The PDK used here is IHP SG13G2 with a modified .lib file: the timing, capacitance and power values were changed, while the .lef, .gds and wire RC files are unchanged. All results below are for the modified .lib, and differ from what the original PDK gives.

File: src/rtl/fft_input_loader.sv
// rtl/fft_input_loader.sv - ping-pong stage-0 write front end of the pipelined FFT
// Streams samples into alternating banks and hands full banks to the first-stage reader.
module fft_input_loader #(
  parameter int bit_width = 29,
  parameter int N         = 16,
  parameter int SIZE      = 4,
  parameter int BITREV    = 0
) (
  input  logic                 clk,
  input  logic                 rst_n,
  input  logic                 s_valid,
  output logic                 s_ready,
  input  logic [bit_width-1:0] s_re,
  input  logic [bit_width-1:0] s_im,
  input  logic                 s_last,
  output logic                 en_wr,
  output logic                 wr_bank,
  output logic [SIZE-1:0]      wr_ptr,
  output logic [bit_width-1:0] wr_re,
  output logic [bit_width-1:0] wr_im,
  output logic                 start_o,
  output logic                 start_bank,
  input  logic                 done_i,
  output logic                 err_frame,
  output logic                 busy_o
);

  typedef enum logic [1:0] {B_FREE, B_FILLING, B_FULL, B_BUSY} bank_st_t;

  bank_st_t        st [2];
  bank_st_t        st_nx [2];
  logic            fill_bank, fill_nx;
  logic [SIZE-1:0] idx, idx_nx;
  logic            start_bank_q;
  logic            acc, at_end, close, still_busy, both_full, sel, ready_nx;

  function automatic logic [SIZE-1:0] bitrev(input logic [SIZE-1:0] a);
    for (int i = 0; i < SIZE; i++) bitrev[i] = a[SIZE-1-i];
  endfunction

  assign acc        = s_valid && s_ready;
  assign at_end     = (idx == SIZE'(N-1));
  assign close      = acc && (s_last || at_end);
  assign busy_o     = (st[0] == B_BUSY) || (st[1] == B_BUSY);
  // A release in this cycle frees the reader, so a waiting bank may start alongside it.
  assign still_busy = busy_o && !done_i;
  assign both_full  = (st[0] == B_FULL) && (st[1] == B_FULL);
  assign sel        = both_full ? fill_bank : (st[1] == B_FULL);
  assign start_o    = ((st[0] == B_FULL) || (st[1] == B_FULL)) && !still_busy;
  assign start_bank = start_o ? sel : start_bank_q;

  always_comb begin
    st_nx[0] = st[0];
    st_nx[1] = st[1];
    for (int b = 0; b < 2; b++) begin
      if (done_i && st[b] == B_BUSY) st_nx[b] = B_FREE;
      if (start_o && sel == 1'(b)) st_nx[b] = B_BUSY;
      if (acc && fill_bank == 1'(b)) st_nx[b] = close ? B_FULL : B_FILLING;
    end
    fill_nx  = close ? ~fill_bank : fill_bank;
    idx_nx   = close ? '0 : (acc ? idx + 1'b1 : idx);
    ready_nx = (st_nx[fill_nx] == B_FREE) || (st_nx[fill_nx] == B_FILLING);
  end

  always_ff @(posedge clk or negedge rst_n) begin
    if (!rst_n) begin
      st[0]        <= B_FREE;
      st[1]        <= B_FREE;
      fill_bank    <= 1'b0;
      idx          <= '0;
      s_ready      <= 1'b0;
      start_bank_q <= 1'b0;
      en_wr        <= 1'b0;
      wr_bank      <= 1'b0;
      wr_ptr       <= '0;
      wr_re        <= '0;
      wr_im        <= '0;
      err_frame    <= 1'b0;
    end else begin
      st[0]        <= st_nx[0];
      st[1]        <= st_nx[1];
      fill_bank    <= fill_nx;
      idx          <= idx_nx;
      s_ready      <= ready_nx;
      start_bank_q <= start_bank;
      en_wr        <= acc;
      wr_bank      <= fill_bank;
      wr_ptr       <= (BITREV != 0) ? bitrev(idx) : idx;
      wr_re        <= s_re;
      wr_im        <= s_im;
      err_frame    <= close && (s_last != at_end);
    end
  end

endmodule

File: config.mk
export PLATFORM = ihp-sg13g2
export DESIGN_NAME = fft_input_loader
export DESIGN_NICKNAME = d
export VERILOG_FILES = /design/src/rtl/fft_input_loader.sv
export SDC_FILE = /design/constraint.sdc
export NUM_CORES = 1
export LEC_CHECK = 0
export BUFFER_PORTS_ARGS = -buffer_cell sg13g2_buf_4
export CAP_MARGIN = 20
export CORE_MARGIN = 20
export CORE_UTILIZATION = 40
export CTS_BUF_LIST = sg13g2_buf_2 sg13g2_buf_4 sg13g2_buf_8
export DETAILED_ROUTE_END_ITERATION = 12
export LIB_FILES = /design/modified/sg13g2_stdcell_typ_1p20V_25C.lib
export PLACE_DENSITY = 0.83
export SYNTH_ARGS = -nofsm -noshare
export SYNTH_HDL_FRONTEND = slang
export SYNTH_SLANG_ARGS = --single-unit
File: constraint.sdc
create_clock -name clk -period 4 [get_ports clk]
set_clock_uncertainty 0.15 [all_clocks]
set_input_delay 0.8 -clock clk [delete_from_list [all_inputs] [get_ports clk]]
set_output_delay 0.8 -clock clk [all_outputs]
set_load 0.05 [all_outputs]
File: ihp-sg13g2_excerpts/config.mk
# Some lines of ihp-sg13g2/config.mk
# The design's config.mk overrides what is set with ?=.
export DONT_USE_CELLS += \
sg13g2_lgcp_1 \
sg13g2_sighold \
sg13g2_slgcp_1 \
sg13g2_dfrbp_2
export IO_PLACER_V ?= Metal2
export IO_PLACER_H ?= Metal3
export CORE_MARGIN ?= 17.5
export PLACE_DENSITY ?= 0.65
export MIN_ROUTING_LAYER    ?= Metal2
export MAX_ROUTING_LAYER    ?= Metal5
File: ihp-sg13g2_excerpts/tech.lef
# Some lines of ihp-sg13g2/lef/sg13g2_tech.lef
LAYER Metal2
  TYPE ROUTING ;
  DIRECTION VERTICAL ;
  PITCH 0.48 ;
  WIDTH 0.20 ;
END Metal2
LAYER Metal3
  TYPE ROUTING ;
  DIRECTION HORIZONTAL ;
  PITCH 0.42 ;
  WIDTH 0.20 ;
END Metal3
LAYER Metal4
  TYPE ROUTING ;
  DIRECTION VERTICAL ;
  PITCH 0.48 ;
  WIDTH 0.20 ;
END Metal4
LAYER Metal5
  TYPE ROUTING ;
  DIRECTION HORIZONTAL ;
  PITCH 0.42 ;
  WIDTH 0.20 ;
END Metal5
# Some lines of ihp-sg13g2/lef/sg13g2_stdcell.lef
SITE CoreSite
  CLASS CORE ;
  SIZE 0.48 BY 3.78 ;
END CoreSite
File: ihp-sg13g2_excerpts/setRC.tcl
# Some lines of ihp-sg13g2/setRC.tcl
# kohm/um and pF/um, for estimates until the routed wires are extracted.
set_layer_rc -layer Metal2 -resistance 2.53519E-03 -capacitance 1.69121E-04
set_layer_rc -layer Metal3 -resistance 1.54329E-03 -capacitance 1.82832E-04
set_layer_rc -layer Metal4 -resistance 6.31424E-04 -capacitance 1.66454E-04
set_layer_rc -layer Metal5 -resistance 6.84051E-04 -capacitance 8.57431E-05
set_wire_rc -signal -resistance 2.07259E-03 -capacitance 1.73072E-04
set_wire_rc -clock -resistance 2.48603E-03 -capacitance 1.44812E-04
File: ihp-sg13g2_excerpts/modified/cells.lib
/* modified .lib: these are not the original PDK's values */
/* Excerpt of the modified library that the flow read. Cells: for some kinds of gate, the type with
   the most total area after synthesis of the first run. It also covers part of the worst setup path
   after layout of the first run. Delay tables are given for some arcs of that path, cut to the rows
   and columns near its slews and loads. Of an arc's conditions, only those that set its delay on
   the path are kept. The other tables are samples, cut to their first index points. Everything else
   is left out. */
/* /design/modified/sg13g2_stdcell_typ_1p20V_25C.lib (modified) */
library (sg13g2_stdcell_typ_1p20V_25C) {
  delay_model : table_lookup;
  capacitive_load_unit (1,pf);
  leakage_power_unit : "1pW";
  time_unit : "1ns";
  voltage_unit : "1V";
  input_threshold_pct_fall : 50;
  input_threshold_pct_rise : 50;
  nom_voltage : 1.2;
  output_threshold_pct_fall : 50;
  output_threshold_pct_rise : 50;
  slew_lower_threshold_pct_fall : 20;
  slew_lower_threshold_pct_rise : 20;
  slew_upper_threshold_pct_fall : 80;
  slew_upper_threshold_pct_rise : 80;
  power_lut_template (POWER_7x7ds1) {
    variable_1 : input_transition_time;
    variable_2 : total_output_net_capacitance;
  }
  lu_table_template (TIMING_DELAY_7x7ds1) {
    variable_1 : input_net_transition;
    variable_2 : total_output_net_capacitance;
  }
  power_lut_template (passive_POWER_7x1ds1) {
    variable_1 : input_transition_time;
  }
  cell (sg13g2_a21oi_1) {
    area : 9.072;
    cell_leakage_power : 88.1473;
    pin (Y) {
      direction : "output";
      function : "!((A1*A2)+B1)";
      timing () {
        related_pin : "A1";
        timing_sense : negative_unate;
        timing_type : combinational;
        cell_rise (TIMING_DELAY_7x7ds1) {
          index_1 ("0.0186, 0.0966");
          index_2 ("0.001, 0.0234, 0.039");
          values ( \
            "0.0426883, 0.16262, 0.24455", \
            "0.0661095, 0.192157, 0.274473" \
          );
        }
      }
    }
    pin (A1) {
      direction : "input";
      capacitance : 0.00397837;
    }
    pin (A2) {
      direction : "input";
      capacitance : 0.00402533;
    }
    pin (B1) {
      direction : "input";
      capacitance : 0.00379934;
    }
  }
  cell (sg13g2_and3_1) {
    area : 12.7008;
    cell_leakage_power : 139.329;
    pin (X) {
      direction : "output";
      function : "(A*B*C)";
      timing () {
        related_pin : "A";
        timing_sense : positive_unate;
        timing_type : combinational;
        cell_rise (TIMING_DELAY_7x7ds1) {
          index_1 ("0.0186, 0.0966, 0.174");
          index_2 ("0.001, 0.0234, 0.039");
          values ( \
            "0.124962, 0.230056, 0.291165", \
            "0.169163, 0.274967, 0.336476", \
            "0.20134, 0.309278, 0.370817" \
          );
        }
      }
    }
    pin (A) {
      direction : "input";
      capacitance : 0.00355001;
    }
    pin (B) {
      direction : "input";
      capacitance : 0.00352017;
    }
    pin (C) {
      direction : "input";
      capacitance : 0.00353147;
    }
  }
  cell (sg13g2_buf_4) {
    area : 14.5152;
    pin (X) {
      direction : "output";
      function : "A";
      timing () {
        related_pin : "A";
        timing_sense : positive_unate;
        timing_type : combinational;
        cell_fall (TIMING_DELAY_7x7ds1) {
          index_1 ("0.0186, 0.0966");
          index_2 ("0.001, 0.0936, 0.156");
          values ( \
            "0.0599468, 0.12158, 0.155577", \
            "0.0958513, 0.158453, 0.1926" \
          );
        }
      }
    }
    pin (A) {
      direction : "input";
      capacitance : 0.00496088;
    }
  }
  cell (sg13g2_dfrbpq_1) {
    area : 48.9888;
    cell_leakage_power : 469.675;
    pin (Q) {
      direction : "output";
      function : "IQ";
      timing () {
        related_pin : "CLK";
        timing_sense : non_unate;
        timing_type : rising_edge;
        cell_rise (TIMING_DELAY_7x7ds1) {
          index_1 ("0.0186, 0.0966");
          index_2 ("0.001, 0.0234, 0.039");
          values ( \
            "0.192264, 0.272514, 0.325793", \
            "0.238476, 0.319433, 0.372855" \
          );
        }
      }
    }
    pin (CLK) {
      direction : "input";
      capacitance : 0.00296356;
      internal_power () {
        rise_power (passive_POWER_7x1ds1) {
          index_1 ("0.0186, 0.0966");
          values ( \
            "0.00729089, 0.00703593" \
          );
        }
      }
    }
    pin (D) {
      direction : "input";
      capacitance : 0.00151899;
    }
    pin (RESET_B) {
      direction : "input";
      capacitance : 0.00544273;
    }
    ff (IQ,IQN) {
      clear : "RESET_B'";
      clocked_on : "CLK";
      next_state : "D";
    }
  }
  cell (sg13g2_inv_1) {
    area : 5.4432;
    cell_leakage_power : 46.6224;
    pin (Y) {
      direction : "output";
      function : "!(A)";
      timing () {
        related_pin : "A";
        timing_sense : negative_unate;
        timing_type : combinational;
        cell_rise (TIMING_DELAY_7x7ds1) {
          index_1 ("0.0186, 0.0966, 0.174");
          index_2 ("0.001, 0.0234, 0.039");
          values ( \
            "0.0302301, 0.124798, 0.188361", \
            "0.0585551, 0.187247, 0.253343", \
            "0.0727052, 0.236714, 0.310518" \
          );
        }
      }
    }
    pin (A) {
      direction : "input";
      capacitance : 0.00312552;
    }
  }
  cell (sg13g2_mux4_1) {
    area : 38.1024;
    cell_leakage_power : 548.67;
    pin (X) {
      direction : "output";
      function : "(A0*(!S0*!S1))+(A1*(S0*!S1))+(A2*(!S0*S1))+(A3*(S0*S1))";
      timing () {
        related_pin : "A0";
        timing_sense : positive_unate;
        timing_type : combinational;
        cell_rise (TIMING_DELAY_7x7ds1) {
          index_1 ("0.0186, 0.0966");
          index_2 ("0.001, 0.0234");
          values ( \
            "0.169116, 0.267125", \
            "0.209649, 0.307823" \
          );
        }
      }
    }
    pin (A0) {
      direction : "input";
      capacitance : 0.00311629;
    }
    pin (A1) {
      direction : "input";
      capacitance : 0.00309091;
    }
    pin (A2) {
      direction : "input";
      capacitance : 0.00311478;
    }
    pin (A3) {
      direction : "input";
      capacitance : 0.00318395;
    }
    pin (S0) {
      direction : "input";
      capacitance : 0.00923863;
    }
    pin (S1) {
      direction : "input";
      capacitance : 0.00562022;
    }
  }
  cell (sg13g2_nand2_1) {
    area : 7.2576;
    cell_leakage_power : 66.6214;
    pin (Y) {
      direction : "output";
      function : "!(A*B)";
      timing () {
        related_pin : "B";
        timing_sense : negative_unate;
        timing_type : combinational;
        cell_rise (TIMING_DELAY_7x7ds1) {
          index_1 ("0.0186, 0.0966");
          index_2 ("0.001, 0.0234");
          values ( \
            "0.0370707, 0.126332", \
            "0.0731312, 0.186862" \
          );
        }
        cell_fall (TIMING_DELAY_7x7ds1) {
          index_1 ("0.0186, 0.0966");
          index_2 ("0.001, 0.0234");
          values ( \
            "0.0490853, 0.179445", \
            "0.0835722, 0.231084" \
          );
        }
      }
      internal_power () {
        related_pin : "B";
        rise_power (POWER_7x7ds1) {
          index_1 ("0.0186, 0.0966");
          index_2 ("0.001, 0.0234");
          values ( \
            "0.0012468, 0.0013411", \
            "0.00114929, 0.00125409" \
          );
        }
      }
    }
    pin (A) {
      direction : "input";
      capacitance : 0.00357855;
    }
    pin (B) {
      direction : "input";
      capacitance : 0.00369287;
    }
  }
  cell (sg13g2_nor2_1) {
    area : 7.2576;
    cell_leakage_power : 61.3634;
    pin (Y) {
      direction : "output";
      function : "!(A+B)";
      timing () {
        related_pin : "A";
        timing_sense : negative_unate;
        timing_type : combinational;
        cell_rise (TIMING_DELAY_7x7ds1) {
          index_1 ("0.0186, 0.0966, 0.174");
          index_2 ("0.001, 0.0234, 0.039");
          values ( \
            "0.0427869, 0.176375, 0.26795", \
            "0.0669228, 0.208121, 0.300003", \
            "0.0800374, 0.23582, 0.328875" \
          );
        }
      }
    }
    pin (A) {
      direction : "input";
      capacitance : 0.00419614;
    }
    pin (B) {
      direction : "input";
      capacitance : 0.0040283;
    }
  }
  cell (sg13g2_o21ai_1) {
    area : 9.072;
    cell_leakage_power : 159.566;
    pin (Y) {
      direction : "output";
      function : "!((A1+A2)*B1)";
      timing () {
        related_pin : "A1";
        timing_sense : negative_unate;
        timing_type : combinational;
        cell_rise (TIMING_DELAY_7x7ds1) {
          index_1 ("0.174, 0.3294, 0.6408");
          index_2 ("0.001, 0.0234, 0.039");
          values ( \
            "0.0968014, 0.2412, 0.333029", \
            "0.119153, 0.284343, 0.380027", \
            "0.150503, 0.356178, 0.463867" \
          );
        }
      }
      timing () {
        related_pin : "B1";
        timing_sense : negative_unate;
        timing_type : combinational;
        when : "(!A1 * A2)";
        cell_fall (TIMING_DELAY_7x7ds1) {
          index_1 ("0.0966, 0.174");
          index_2 ("0.001, 0.0234");
          values ( \
            "0.0436209, 0.140169", \
            "0.053003, 0.168859" \
          );
        }
      }
      internal_power () {
        related_pin : "B1";
        rise_power (POWER_7x7ds1) {
          index_1 ("0.0186, 0.0966");
          index_2 ("0.001, 0.0234");
          values ( \
            "0.000949377, 0.00123727", \
            "0.000863401, 0.00110496" \
          );
        }
      }
    }
    pin (A1) {
      direction : "input";
      capacitance : 0.00451788;
    }
    pin (A2) {
      direction : "input";
      capacitance : 0.0044764;
    }
    pin (B1) {
      direction : "input";
      capacitance : 0.0043009;
    }
  }
  cell (sg13g2_xnor2_1) {
    area : 14.5152;
    cell_leakage_power : 259.04;
    pin (Y) {
      direction : "output";
      function : "!(A^B)";
      timing () {
        related_pin : "A";
        timing_sense : non_unate;
        timing_type : combinational;
        cell_rise (TIMING_DELAY_7x7ds1) {
          index_1 ("0.0186, 0.0966, 0.174");
          index_2 ("0.001, 0.0234, 0.039");
          values ( \
            "0.069083, 0.236747, 0.350961", \
            "0.104061, 0.2776, 0.392276", \
            "0.12579, 0.312886, 0.428553" \
          );
        }
      }
    }
    pin (A) {
      direction : "input";
      capacitance : 0.00579044;
    }
    pin (B) {
      direction : "input";
      capacitance : 0.00524096;
    }
  }
}
# results with the modified .lib
==> Yosys cells after proc, flatten, opt, wreduce, memory -nomap -nowiden <==
Cells that the tools add are included.
{ "totals": {"wordCells": 59, "input_bits": 63, "latchBits": 0, "memories": 0, "mem_bits_ro": 0, "ram_bits": 0, "output_inout_bits": 69, "regBits": 76} }
{ "classes": {"n_addsub": 1, "muxes": 15, "n_lt_le_gt_ge": 1, "reduce_logical": 20, "div_mod_pow": 0, "mul": 0, "shifts": 0, "n_bitwise": 3, "n_eq_ne": 7} }
{ "op_table": {"columns": ["op", "n"], "rows": [
  ["$mux W2", 10],
  ["$logic_and A1 B1 Y1", 12],
  ["$eq A2 B2 Y1 const B", 4],
  ["$mux W4", 2],
  ["$add A4 B1 Y4 const B", 1],
  ["$eq A4 B4 Y1 const B", 1],
  ["$logic_or A1 B1 Y1", 4],
  ["$mux W1", 3],
  ["$eq A2 B1 Y1 const B", 1],
  ["$ge A2 B2 Y1 const B", 1],
  ["$logic_not A1 Y1", 2],
  ["$logic_not A2 Y1", 1],
  ["$not A1 Y1", 2],
  ["$not A1 Y2", 1],
  ["$reduce_bool A2 Y1", 1],
  ["$ne A1 B1 Y1", 1]
]} }

==> Longest topological paths before layout <==
Gate-level depths: netlist of the first run.
{ "depth": {"depth_word": 13, "depth_mapped": 5, "mapped_depth_nobuf": 5} }

==> Worst setup path after synthesis of the first run <==
No wires, ideal clock.
{ "synth_path": {"path_type": "input -> output", "startpoint": "input done_i", "endpoint": "output start_bank", "arrival_time_ps": 1681, "stages": 4, "t_required_ps": 3050, "path_slack_ps": 1369, "cell_sequence": "nand2b_1 a21oi_1 o21ai_1 o21ai_1"} }
{ "synth_via": {"elab_chain_len": 5} }
{ "synth_rtl": {"columns": ["item", "line", "rtl"], "rows": [
  ["from (decl)", "23", "input logic done_i,"],
  ["$logic_not A1 Y1", "46", "assign still_busy = busy_o && !done_i;"],
  ["$logic_and A1 B1 Y1", "46", null],
  ["$logic_not A1 Y1", "49", "assign start_o = ((st[0] == B_FULL) || (st[1] == B_FULL)) && !still_busy;"],
  ["$logic_and A1 B1 Y1", "49", null],
  ["named net start_o", "21", "output logic start_o,"],
  ["$mux W1", "50", "assign start_bank = start_o ? sel : start_bank_q;"],
  ["to (decl)", "22", "output logic start_bank,"]
]} }
The timed path passes the listed nets, and every way through them passes these cells.

==> Worst setup path in the final report of the first run <==
{ "layout_path": {"startpoint": "input done_i", "endpoint": "output start_bank"} }
{ "layout_via": {"elab_chain_len": 5} }
{ "layout_rtl": {"columns": ["item", "line"], "rows": [
  ["$logic_not A1 Y1", "46"],
  ["$logic_and A1 B1 Y1", "46"],
  ["$logic_not A1 Y1", "49"],
  ["$logic_and A1 B1 Y1", "49"],
  ["$mux W1", "50"]
]} }
Every way passes these cells.

==> Use of the excerpt's cells after synthesis of the first run <==
{ "synth_cell_usage": {"columns": ["cell", "n", "total_area_um2"], "rows": [
  ["dfrbpq_1", 76, 3723.1],
  ["o21ai_1", 12, 108.9],
  ["nand2_1", 9, 65.3],
  ["nor2_1", 7, 50.8],
  ["mux4_1", 1, 38.1],
  ["a21oi_1", 4, 36.3],
  ["inv_1", 4, 21.8],
  ["xnor2_1", 1, 14.5],
  ["and3_1", 1, 12.7],
  ["types not in the excerpt (14)", 19, 217.7],
  ["total", 134, 4289.2]
]} }

==> Worst setup path after layout of the first run, arc by arc <==
With extracted wires. A load is pins plus wire; the timer also models wire resistance, so a delay can differ from the table's value at that load.
{ "layout_path_start": {"path_type": "input -> output", "port_arrival_ns": 0.8000} }
{ "layout_arcs": {"columns": ["cell", "pins", "edge_in_out", "wire_delay_in_ns", "in_slew_ns", "fanout", "load_cap_pF", "cell_delay_ns", "out_arrival_ns"], "rows": [
  ["buf_4", "A to X", "fall to fall", 0.0001, 0.0002, 6, 0.0279, 0.0692, 0.8693],
  ["nand2_1", "B to Y", "fall to rise", 0.0004, 0.0329, 1, 0.0043, 0.0574, 0.9271],
  ["nand2_1", "B to Y", "rise to fall", 0.0000, 0.0692, 4, 0.0181, 0.1794, 1.1065],
  ["o21ai_1", "A1 to Y", "fall to rise", 0.0001, 0.1995, 2, 0.0129, 0.1792, 1.2857],
  ["o21ai_1", "B1 to Y", "rise to fall", 0.0001, 0.1440, 2, 0.0073, 0.0797, 1.3656],
  ["buf_4", "A to X", "fall to fall", 0.0001, 0.0612, 1, 0.0528, 0.1138, 1.4794]
]} }
{ "layout_path_end": {"arrival_time_ns": 1.4802, "t_required_ns": 3.0500, "path_slack_ns": 1.5698} }

# results with the modified .lib
==> results of run 1 <==
final timing paths:
path / start / to / cells after the start
max: done_i / start_bank / 6
min: idx[3] / wr_ptr[3] / 0
min in group asynchronous: rst_n / wr_im[28] / 1
max reg2reg: idx[1] / s_ready / 4
max in group asynchronous: rst_n / wr_ptr[3] / 5
min reg2reg: idx[3] / wr_ptr[3] / 0
placed cells by master (no fill, tap or decap), drive strengths merged:
cell      n
a21o      1
a21oi     4
a221oi    1
a22oi     2
and2      1
and3      1
buf     159
dfrbpq   76
inv       9
mux2      1
mux4      1
nand2    10
nand2b    4
nand3     2
nand4     1
nor2      7
nor2b     2
nor3      1
o21ai    12
xnor2     1
xor2      1
cell type report:
type                       instances  share of cell area
clock buffer                      17             0.05863
clock inverter                     4            0.003257
inverter                           5            0.004343
multi-input combinational         53             0.08035
sequential                        76              0.5570
timing repair buffer             142              0.2964
worst reg2reg max path: cells and delay by family (launching register included):
kind	cells	stage delay, ps
mux	1	240
flops	1	330
simple gates	3	730
metal layers:
layer   GRT usage  vias to the layer above  share of wire
Metal5          0                        -              0
Metal1          -                      837              -
Metal4          0                        0        0.00063
Metal3    0.09761                        4           0.44
Metal2     0.1630                      662           0.56
through the flow:
step,setup WS [ps],power [mW],cell area [sq um]
2_1_floorplan,1369,0.9905,4289
3_3_place_gp,1609,1.115,6271
3_5_place_dp,1589,1.123,6271
4_1_cts,1588,1.526,6684
5_1_grt,1531,1.576,6684
6_report,1570,1.510,6684
where the power goes:
group          switching [mW]  total [mW]  internal, mW
Combinational           0.218       0.311        0.0923
Sequential             0.0578       0.803         0.745
Clock                   0.212       0.396         0.184
state kept, by name (all words and copies together) (netlist names):
| signal | flops |
|---|---|
| wr_im | 29 |
| s_ready | 1 |
| err_frame | 1 |
| idx | 4 |
| wr_bank | 1 |
| st | 4 |
| en_wr | 1 |
| wr_ptr | 4 |
| wr_re | 29 |
| fill_bank | 1 |
| start_bank_q | 1 |
kinds of logic (layout without fill, tap and decap cells):
kind of cell | after synthesis | after routing | share of synthesized area
flops | 76 | 76 | 0.8680
simple gates | 29 | 29 | 0.06007
compound gates | 20 | 20 | 0.04525
buf+inv | 5 | 168 | 0.006768
xor+xnor | 2 | 2 | 0.006768
mux | 2 | 2 | 0.01311
cell usage after synthesis (all sizes together):
library cell  count
nor2              7
nand4             1
nand2            10
dfrbpq           76
mux2              1
o21ai            12
xnor2             1
nand3             2
nand2b            4
nor2b             2
a221oi            1
nor3              1
and3              1
a21o              1
mux4              1
xor2              1
a21oi             4
inv               5
and2              1
a22oi             2
==> run_results.csv, run 1 <==
group,metric,value,unit
timing,min_period_over_period,0.6075,
outcome,violations,"max-fanout violations",
floorplanning,die_x,143.6,um
timing,fmax,0.4115,GHz
floorplanning,fp.dieH,143.6,um
synthesis,seq_area_frac_synth,0.8680,
cells_and_area,multi_input_area,537.1,sq um
detailed_routing,drt_wl_total,9481,um
placed_design,dp.cells,276,
worst_hold_path,hold_class,"register to register",
clocking,clockRootBuffer,"buf_4",
setup_path,crit_path_end_kind,"output pin",
floorplanning,start_util,0.4229,
setup_path,critPathKind,"input port to output pin",
detailed_routing,dr_wl_metal3,4176,um
detailed_routing,vias,1503,
setup_path,worstSetupStartpointType,"input port",
timing,drv_fanout,1,
setup_path,slowest_stage,"nand2_1",
detailed_routing,dr.pass1.iters,4,
global_route,overflow,0,
global_route,grt_pass1_wl,13400,um
detailed_routing,drcViolationCount,0,
timing,hold_viol,0,
cells_and_area,seqCellArea,3723,sq um
synthesis,synth_seq_cells,76,
floorplanning,die_area,20610,sq um
clocking,cts_tree,"built",
detailed_routing,route.layer.metal2.wl,5298,um
timing,fin_crit,2430,ps
global_route,grt_pass1_vias,1619,
clocking,clk_pin_slew_worst_paths,30,ps
clocking,cts-resized-gates,0,
timing,holdWs,165.4,ps
clocking,cts_buffer_depth,2,
clocking,holdBufCountCts,0,
job,drv_cap,0,
detailed_routing,avgViaCountPerCell,5.061,
setup_path,cp.arrival,1480,ps
clocking,postCtsSetupBuffers,0,
global_route,grt_max_degree,17,
clocking,clk_latency,350,ps
cells_and_area,drive_gt1_frac,0.5152,
synthesis,synth_area_leaders,"dfrbpq_1 87%, o21ai_1 2.5%, nand2_1 1.5%",
global_route,track_usage,0.06322,
timing,finalSetupViolations,0,
clocking,cts_buffers,17,
floorplanning,rows,26,
power_and_ir_drop,leakagePower,325.1,nW
clocking,htree_levels,4,
cells_and_area,stdcell_count,297,
setup_path,cp_top_family,"compound AO/OA/AOI/OAI gates",
cells_and_area,utilization,0.6590,
cells_and_area,syn2layout_area_growth,55.84,%
timing,max_slew_margin,0.8806,
synthesis,ys_types,23,
synthesis,synthCells,134,
setup_path,worstPathRequired,3050,ps
setup_path,cp_cell_sequence,"buf_4 -> nand2_1 -> nand2_1 -> o21ai_1 -> o21ai_1 -> buf_4",
timing,fin_setup_tns,0,ps
timing,grt_setup_unrepaired,"false",
synthesis,synth_area,4289,sq um
synthesis,avgSynthCellArea,32.01,sq um
outcome,outcome,"complete, but fails checks",
cells_and_area,fillCellCount,453,
timing,tightest_slew,299.4,ps
power_and_ir_drop,p_per_area,225.9,nW/um^2
cells_and_area,antenna_cells,0,
floorplanning,io_pins,132,
synthesis,yosys_warnings,1,
clocking,clock_sinks,76,
placed_design,portBuffers,131,
floorplanning,core,10140,sq um
detailed_routing,wl_per_cell,31.92,um
detailed_routing,ant_nets,0,
placed_design,hpwl,7916,um
floorplanning,n_tap_cell,0,
setup_path,critPathBufInv,2,
synthesis,syn-num-nets,197,
detailed_routing,wl_metal4,6,um
timing,maxSlewViolCount,0,
power_and_ir_drop,irDropWorstVdd,2.307,mV
synthesis,synth_top_area_frac,0.8680,
setup_path,path_max_fanout,6,
placed_design,place.gp.congestion,0.5291,
detailed_routing,first_iter_violations,68,
cells_and_area,final_nets,358,
synthesis,yosys.area.top_type,"dfrbpq_1",
global_route,antenna_found_initial,0,
setup_path,r2r_slack,2400,ps
setup_path,cpPeakStageDelay,180,ps
(Power assumes the default switching activity.)
==> inputs of run 2 (changes only) <==
--- a/config.mk
+++ b/config.mk
@@ -12,7 +12,7 @@
 export CTS_BUF_LIST = sg13g2_buf_2 sg13g2_buf_4 sg13g2_buf_8
 export DETAILED_ROUTE_END_ITERATION = 12
 export LIB_FILES = /design/modified/sg13g2_stdcell_typ_1p20V_25C.lib
-export PLACE_DENSITY = 0.83
+export PLACE_DENSITY = 0.86
 export SYNTH_ARGS = -nofsm -noshare
 export SYNTH_HDL_FRONTEND = slang
 export SYNTH_SLANG_ARGS = --single-unit
==> constraint.sdc (replaced) <==
create_clock -name clk -period 2.1 [get_ports clk]
set_clock_uncertainty 0.15 [all_clocks]
set_input_delay 0.42 -clock clk [delete_from_list [all_inputs] [get_ports clk]]
set_output_delay 0.42 -clock clk [all_outputs]
set_load 0.05 [all_outputs]
# results with the modified .lib
==> run 2 against run 1 <==
  * The run still ends with max-fanout violations unresolved
  * Wire length is 34% higher
  * Register-to-register slack worse by 1900 ps
  * Flip-flop and latch count stayed put
  * Core utilization is 9.6 points higher
  * Critical path depth is 1 lower
  * Non-clock buffer count is 61 higher
  * Cell area is 14% higher
  * Combinational power is 110% higher
  * Largest cell class unchanged
  * Highest routed layer unchanged
==> run_results.csv, run 2 (synthesis results as in run 1) <==
group,metric,value,unit
clocking,holdBufCountCts,23,
placed_design,portBuffers,131,
clocking,clockRootBuffer,"buf_4",
detailed_routing,dr_wl_metal3,4949,um
detailed_routing,ant_nets,0,
global_route,grt_pass1_vias,1818,
detailed_routing,avgViaCountPerCell,5.293,
global_route,antenna_found_initial,0,
setup_path,slowest_stage,"dfrbpq_1",
setup_path,worstPathRequired,1530,ps
setup_path,cp_cell_sequence,"nand2_1 -> nand2_1 -> o21ai_1 -> o21ai_1 -> buf_4",
detailed_routing,first_iter_violations,103,
cells_and_area,mostFrequentLayoutCells,"132 x buf_4, 76 x dfrbpq_1, 58 x dlygate4sd3_1",
cells_and_area,seqCellArea,3723,sq um
timing,fin_setup_tns,0,ps
outcome,outcome,"complete, but fails checks",
timing,maxSlewViolCount,0,
global_route,track_usage,0.07107,
power_and_ir_drop,irDropWorstVdd,7.814,mV
power_and_ir_drop,swShare,0.3337,
job,drv_cap,0,
worst_hold_path,hold_end,"idx[1]",
power_and_ir_drop,combPwrFrac,0.223,
detailed_routing,route.layer.metal2.wl,7607,um
clocking,clock_sinks,76,
setup_path,regToRegEndpoint,"s_ready",
timing,holdWs,108.6,ps
floorplanning,n_tap_cell,0,
setup_path,worstSetupStartpointType,"register",
power_and_ir_drop,p_seq_frac,0.516,
power_and_ir_drop,pwr-share-clk,0.261,
detailed_routing,drcViolationCount,0,
detailed_routing,wl_metal4,124,um
cells_and_area,fillCellCount,346,
power_and_ir_drop,p_per_area,388.6,nW/um^2
cells_and_area,drive_gt1_frac,0.4274,
setup_path,crit_path_end_kind,"output pin",
setup_path,cp.arrival,1320,ps
placed_design,hpwl,8041,um
floorplanning,io_pins,132,
timing,min_period_over_period,0.9020,
floorplanning,die_area,20610,sq um
cells_and_area,antenna_cells,0,
worst_hold_path,min_delay_path_depth,2,
floorplanning,rows,26,
power_and_ir_drop,intPower,1.981,mW
timing,grt_setup_unrepaired,"false",
detailed_routing,wl_per_cell,35.42,um
detailed_routing,dr.pass1.iters,4,
global_route,grt_max_degree,17,
setup_path,r2r_slack,480,ps
outcome,violations,"max-fanout violations",
timing,worst_slack,205.8,ps
detailed_routing,vias,1895,
timing,fin_crit,1894,ps
clocking,cts_buffer_depth,2,
clocking,clk_pin_slew_worst_paths,30,ps
detailed_routing,drt_wl_total,12680,um
timing,max_slew_margin,0.8851,
setup_path,reg2reg_from,"idx[1]",
clocking,clk_latency,350,ps
worst_hold_path,hold_class,"input port to register",
global_route,grt_pass1_wl,14950,um
clocking,cts_tree,"built",
cells_and_area,layout_commonest_cell,"buf_4",
placed_design,dp_slack,435.4,ps
cells_and_area,reg_top3,"wr_im (29), wr_re (29)",
timing,fmax,0.5279,GHz
timing,hold_viol,0,
power_and_ir_drop,leakagePower,288.2,nW
floorplanning,fp.dieH,143.6,um
power_and_ir_drop,power_switching,0.9924,mW
global_route,overflow,0,
cells_and_area,final_nets,419,
clocking,cts_buffers,17,
setup_path,r2r_cells,4,
setup_path,critPathKind,"register to output pin",
floorplanning,die_x,143.6,um
cells_and_area,syn2layout_area_growth,78.43,%
clocking,postCtsSetupBuffers,0,
clocking,htree_levels,4,
setup_path,path_max_fanout,6,
floorplanning,core,10140,sq um
timing,tightest_slew,288.0,ps
timing,drv_fanout,1,
floorplanning,start_util,0.4229,
setup_path,cpPeakStageDelay,320,ps
worst_hold_path,min-delay-start,"s_last",
placed_design,place.gp.congestion,0.5214,
cells_and_area,multi_input_area,537.1,sq um
clocking,cts-resized-gates,0,
timing,finalSetupViolations,0,
run 2: cell types whose count changed in the layout (fill, tap and decap cells not counted):
cell / change
dlygate4sd3_1: +58
buf_1: +3
run 2: worst max-delay path: cells and delay by family (launching register included):
| family | cells | cell delay [ps] |
|---|---|---|
| DFF | 1 | 320 |
| and+or+nand+nor | 2 | 300 |
| AOI/OAI and AO/OA | 2 | 180 |
| buffers and inverters | 1 | 160 |
run 2: stage by stage:
stage | instance area (sq um) | utilization | cells | total power [mW]
3_3_place_gp | 6292 | 0.6204 | 279 | 2.124
5_1_grt | 7653 | 0.7546 | 358 | 3.090
4_1_cts | 7082 | 0.6982 | 323 | 2.921
6_report | 7653 | 0.7546 | 358 | 2.974
2_1_floorplan | 4289 | - | 134 | 1.887
3_5_place_dp | 6292 | 0.6204 | 279 | 2.145
run 2: final cells by class:
cell class | count | area share
timing repair buffer | 203 | 0.3855
clock inverter | 4 | 0.002845
inverter | 5 | 0.003793
clock buffer | 17 | 0.05121
sequential | 76 | 0.4865
multi-input combinational | 53 | 0.07018
run 2: per-layer routing:
| layer | vias up | GRT usage | part of all wire |
|---|---|---|---|
| Metal5 | - | 0 | 0 |
| Metal4 | 0 | 0 | 0.0098 |
| Metal3 | 20 | 0.1050 | 0.39 |
| Metal2 | 916 | 0.1894 | 0.60 |
| Metal1 | 959 | - | - |
run 2: worst max path at each step:
stage,start,end
global placement,done_i,start_bank
CTS,st[2],start_bank
detailed placement,done_i,start_bank
global route,st[2],start_bank
floorplan,done_i,start_bank
finish,st[2],start_bank
run 2: power by group through the flow:
stage	Combinational (mW)	Clock, mW	Sequential, mW
6_report	0.663	0.778	1.53
5_1_grt	0.701	0.842	1.55
4_1_cts	0.625	0.766	1.53
3_5_place_dp	0.603	0	1.54
3_3_place_gp	0.590	0	1.53
2_1_floorplan	0.204	0	1.68
==> inputs of run 3 (changes only) <==
--- a/config.mk
+++ b/config.mk
@@ -7,12 +7,14 @@
 export LEC_CHECK = 0
 export BUFFER_PORTS_ARGS = -buffer_cell sg13g2_buf_4
 export CAP_MARGIN = 20
+export CELL_PAD_IN_SITES_DETAIL_PLACEMENT = 1
+export CELL_PAD_IN_SITES_GLOBAL_PLACEMENT = 2
 export CORE_MARGIN = 20
-export CORE_UTILIZATION = 40
+export CORE_UTILIZATION = 29
 export CTS_BUF_LIST = sg13g2_buf_2 sg13g2_buf_4 sg13g2_buf_8
 export DETAILED_ROUTE_END_ITERATION = 12
 export LIB_FILES = /design/modified/sg13g2_stdcell_typ_1p20V_25C.lib
-export PLACE_DENSITY = 0.86
+export PLACE_DENSITY = 0.89
 export SYNTH_ARGS = -nofsm -noshare
 export SYNTH_HDL_FRONTEND = slang
 export SYNTH_SLANG_ARGS = --single-unit
# results with the modified .lib
==> run 3 against run 2 <==
  * The run still ends with max-fanout violations unresolved
  * Sequential share of layout area about the same
  * Largest power group unchanged
  * Flip-flop and latch count unchanged
  * Fmax up 1.2%
  * Highest routed layer unchanged
  * Count of clock-buffer cells in the layout unchanged
  * Global-route usage down 0.26 points
  * Core utilization down 22 points
==> run_results.csv, run 3 (synthesis results as in run 1) <==
group,metric,value,unit
floorplanning,core,14230,sq um
cells_and_area,syn2layout_area_growth,78.30,%
cells_and_area,mostFrequentLayoutCells,"132 x buf_4, 76 x dfrbpq_1, 58 x dlygate4sd3_1",
cells_and_area,final_nets,418,
timing,fin_crit,1871,ps
detailed_routing,wl_per_cell,36.45,um
global_route,grt_max_degree,17,
power_and_ir_drop,pwr-share-clk,0.259,
placed_design,portBuffers,131,
timing,worst_slack,228.9,ps
setup_path,cpPeakStageDelay,290,ps
power_and_ir_drop,swShare,0.3307,
clocking,clk_latency,360,ps
job,drv_cap,0,
placed_design,place.gp.congestion,0.5836,
setup_path,cp_cell_sequence,"nand2_1 -> nand2_1 -> o21ai_1 -> o21ai_1 -> buf_4",
detailed_routing,first_iter_violations,46,
global_route,grt_pass1_vias,2037,
timing,min_period_over_period,0.8910,
global_route,globalRoute.busiestLayer,"Metal2",
detailed_routing,avgViaCountPerCell,5.157,
cells_and_area,layout_commonest_cell,"buf_4",
power_and_ir_drop,intPower,1.982,mW
detailed_routing,ant_nets,0,
global_route,antenna_found_initial,0,
floorplanning,rows,31,
clocking,clockRootBuffer,"buf_4",
floorplanning,die_x,161.6,um
clocking,clock_sinks,76,
floorplanning,fp.dieH,161.6,um
floorplanning,n_tap_cell,0,
setup_path,worstSetupStartpointType,"register",
outcome,outcome,"complete, but fails checks",
power_and_ir_drop,p_seq_frac,0.517,
clocking,cts_tree,"built",
clocking,clk_pin_slew_worst_paths,30,ps
clocking,cts-resized-gates,0,
placed_design,dp.cells,278,
setup_path,r2r_slack,460,ps
timing,maxSlewViolCount,0,
timing,hold_viol,0,
clocking,htree_levels,4,
power_and_ir_drop,leakagePower,548.8,nW
setup_path,slowest_stage,"dfrbpq_1",
cells_and_area,drive_gt1_frac,0.4314,
global_route,use_metal4,0,
timing,fin_setup_tns,0,ps
setup_path,cp.arrival,1300,ps
floorplanning,io_pins,132,
power_and_ir_drop,power,2.962,mW
clocking,cts_buffer_depth,2,
clocking,postCtsSetupBuffers,0,
cells_and_area,stdcell_count,357,
cells_and_area,fillCellCount,820,
detailed_routing,drt_wl_total,13010,um
placed_design,hpwl,9073,um
floorplanning,die_area,26120,sq um
detailed_routing,dr.pass1.iters,4,
global_route,grt_pass1_wl,18380,um
power_and_ir_drop,power_switching,0.9793,mW
global_route,use_metal2,0.1832,
setup_path,critPathKind,"register to output pin",
global_route,track_usage,0.06850,
setup_path,path_max_fanout,6,
cells_and_area,finalInstanceArea,7648,sq um
power_and_ir_drop,irDropWorstVdd,7.220,mV
timing,fmax,0.5344,GHz
setup_path,worstPathRequired,1530,ps
timing,tightest_slew,313.2,ps
cells_and_area,antenna_cells,0,
floorplanning,start_util,0.3014,
detailed_routing,drcViolationCount,0,
timing,finalSetupViolations,0,
power_and_ir_drop,p_per_area,387.3,nW/um^2
worst_hold_path,hold_class,"input port to register",
cells_and_area,reg_top3,"wr_im (29), wr_re (29)",
clocking,cts_buffers,17,
global_route,overflow,0,
setup_path,crit_path_end_kind,"output pin",
clocking,holdBufCountCts,57,
timing,max_slew_margin,0.8751,
power_and_ir_drop,combPwrFrac,0.225,
placed_design,dpl-instance-area,6287,sq um
placed_design,dp_slack,407.5,ps
detailed_routing,vias,1841,
global_route,gr-usage-metal3,0.1007,
timing,drv_fanout,1,
outcome,violations,"max-fanout violations",
timing,grt_setup_unrepaired,"false",
[run 3: cell count changes in the layout (fill, tap and decap cells not counted), sizes merged]
| cell | previous run | this run |
|---|---|---|
| buf | 162 | 161 |
[run 3: layout make-up]
cell class | instances | area, sq um | share of cell area
sequential | 76 | 3723 | 0.4868
clock inverter | 4 | 21.77 | 0.002847
timing repair buffer | 202 | 2945 | 0.3851
clock buffer | 17 | 391.9 | 0.05125
inverter | 5 | 29.03 | 0.003796
multi-input combinational | 53 | 537.1 | 0.07023
[run 3: routing by layer]
metal | vias up | wire length [um]
Metal1 | 955 | -
Metal2 | 880 | 7497
Metal3 | 6 | 5501
Metal4 | 0 | 15
Metal5 | - | 0
[run 3: worst max-delay path, delay by kind of cell (launching register included)]
kind / cells / cell delay, ps
compound gates: 2 / 260
buf+inv: 1 / 120
flops: 1 / 290
simple gates: 2 / 270
[run 3: power by group through the flow]
| stage | Sequential [mW] | Combinational (mW) | Clock, mW |
|---|---|---|---|
| 2_1_floorplan | 1.68 | 0.204 | 0 |
| 3_3_place_gp | 1.54 | 0.603 | 0 |
| 3_5_place_dp | 1.54 | 0.618 | 0 |
| 4_1_cts | 1.53 | 0.668 | 0.785 |
| 5_1_grt | 1.55 | 0.708 | 0.843 |
| 6_report | 1.53 | 0.666 | 0.766 |
[run 3: metrics by stage]
stage               utilization  hold slack [ps]
floorplan                     -            128.2
global placement         0.4418            161.6
detailed placement       0.4418            162.5
CTS                      0.5363           0.4605
global route             0.5374            67.18
finish                   0.5374            90.66
[run 3: path summary, 6_finish.rpt]
check,from,endpoint,cells after the start
max,st[2],start_bank,5
max in group asynchronous,rst_n,wr_im[18],3
min in group asynchronous,rst_n,s_ready,1
min reg2reg,idx[3],wr_ptr[3],0
max reg2reg,idx[1],s_ready,4
min,s_last,idx[1],2
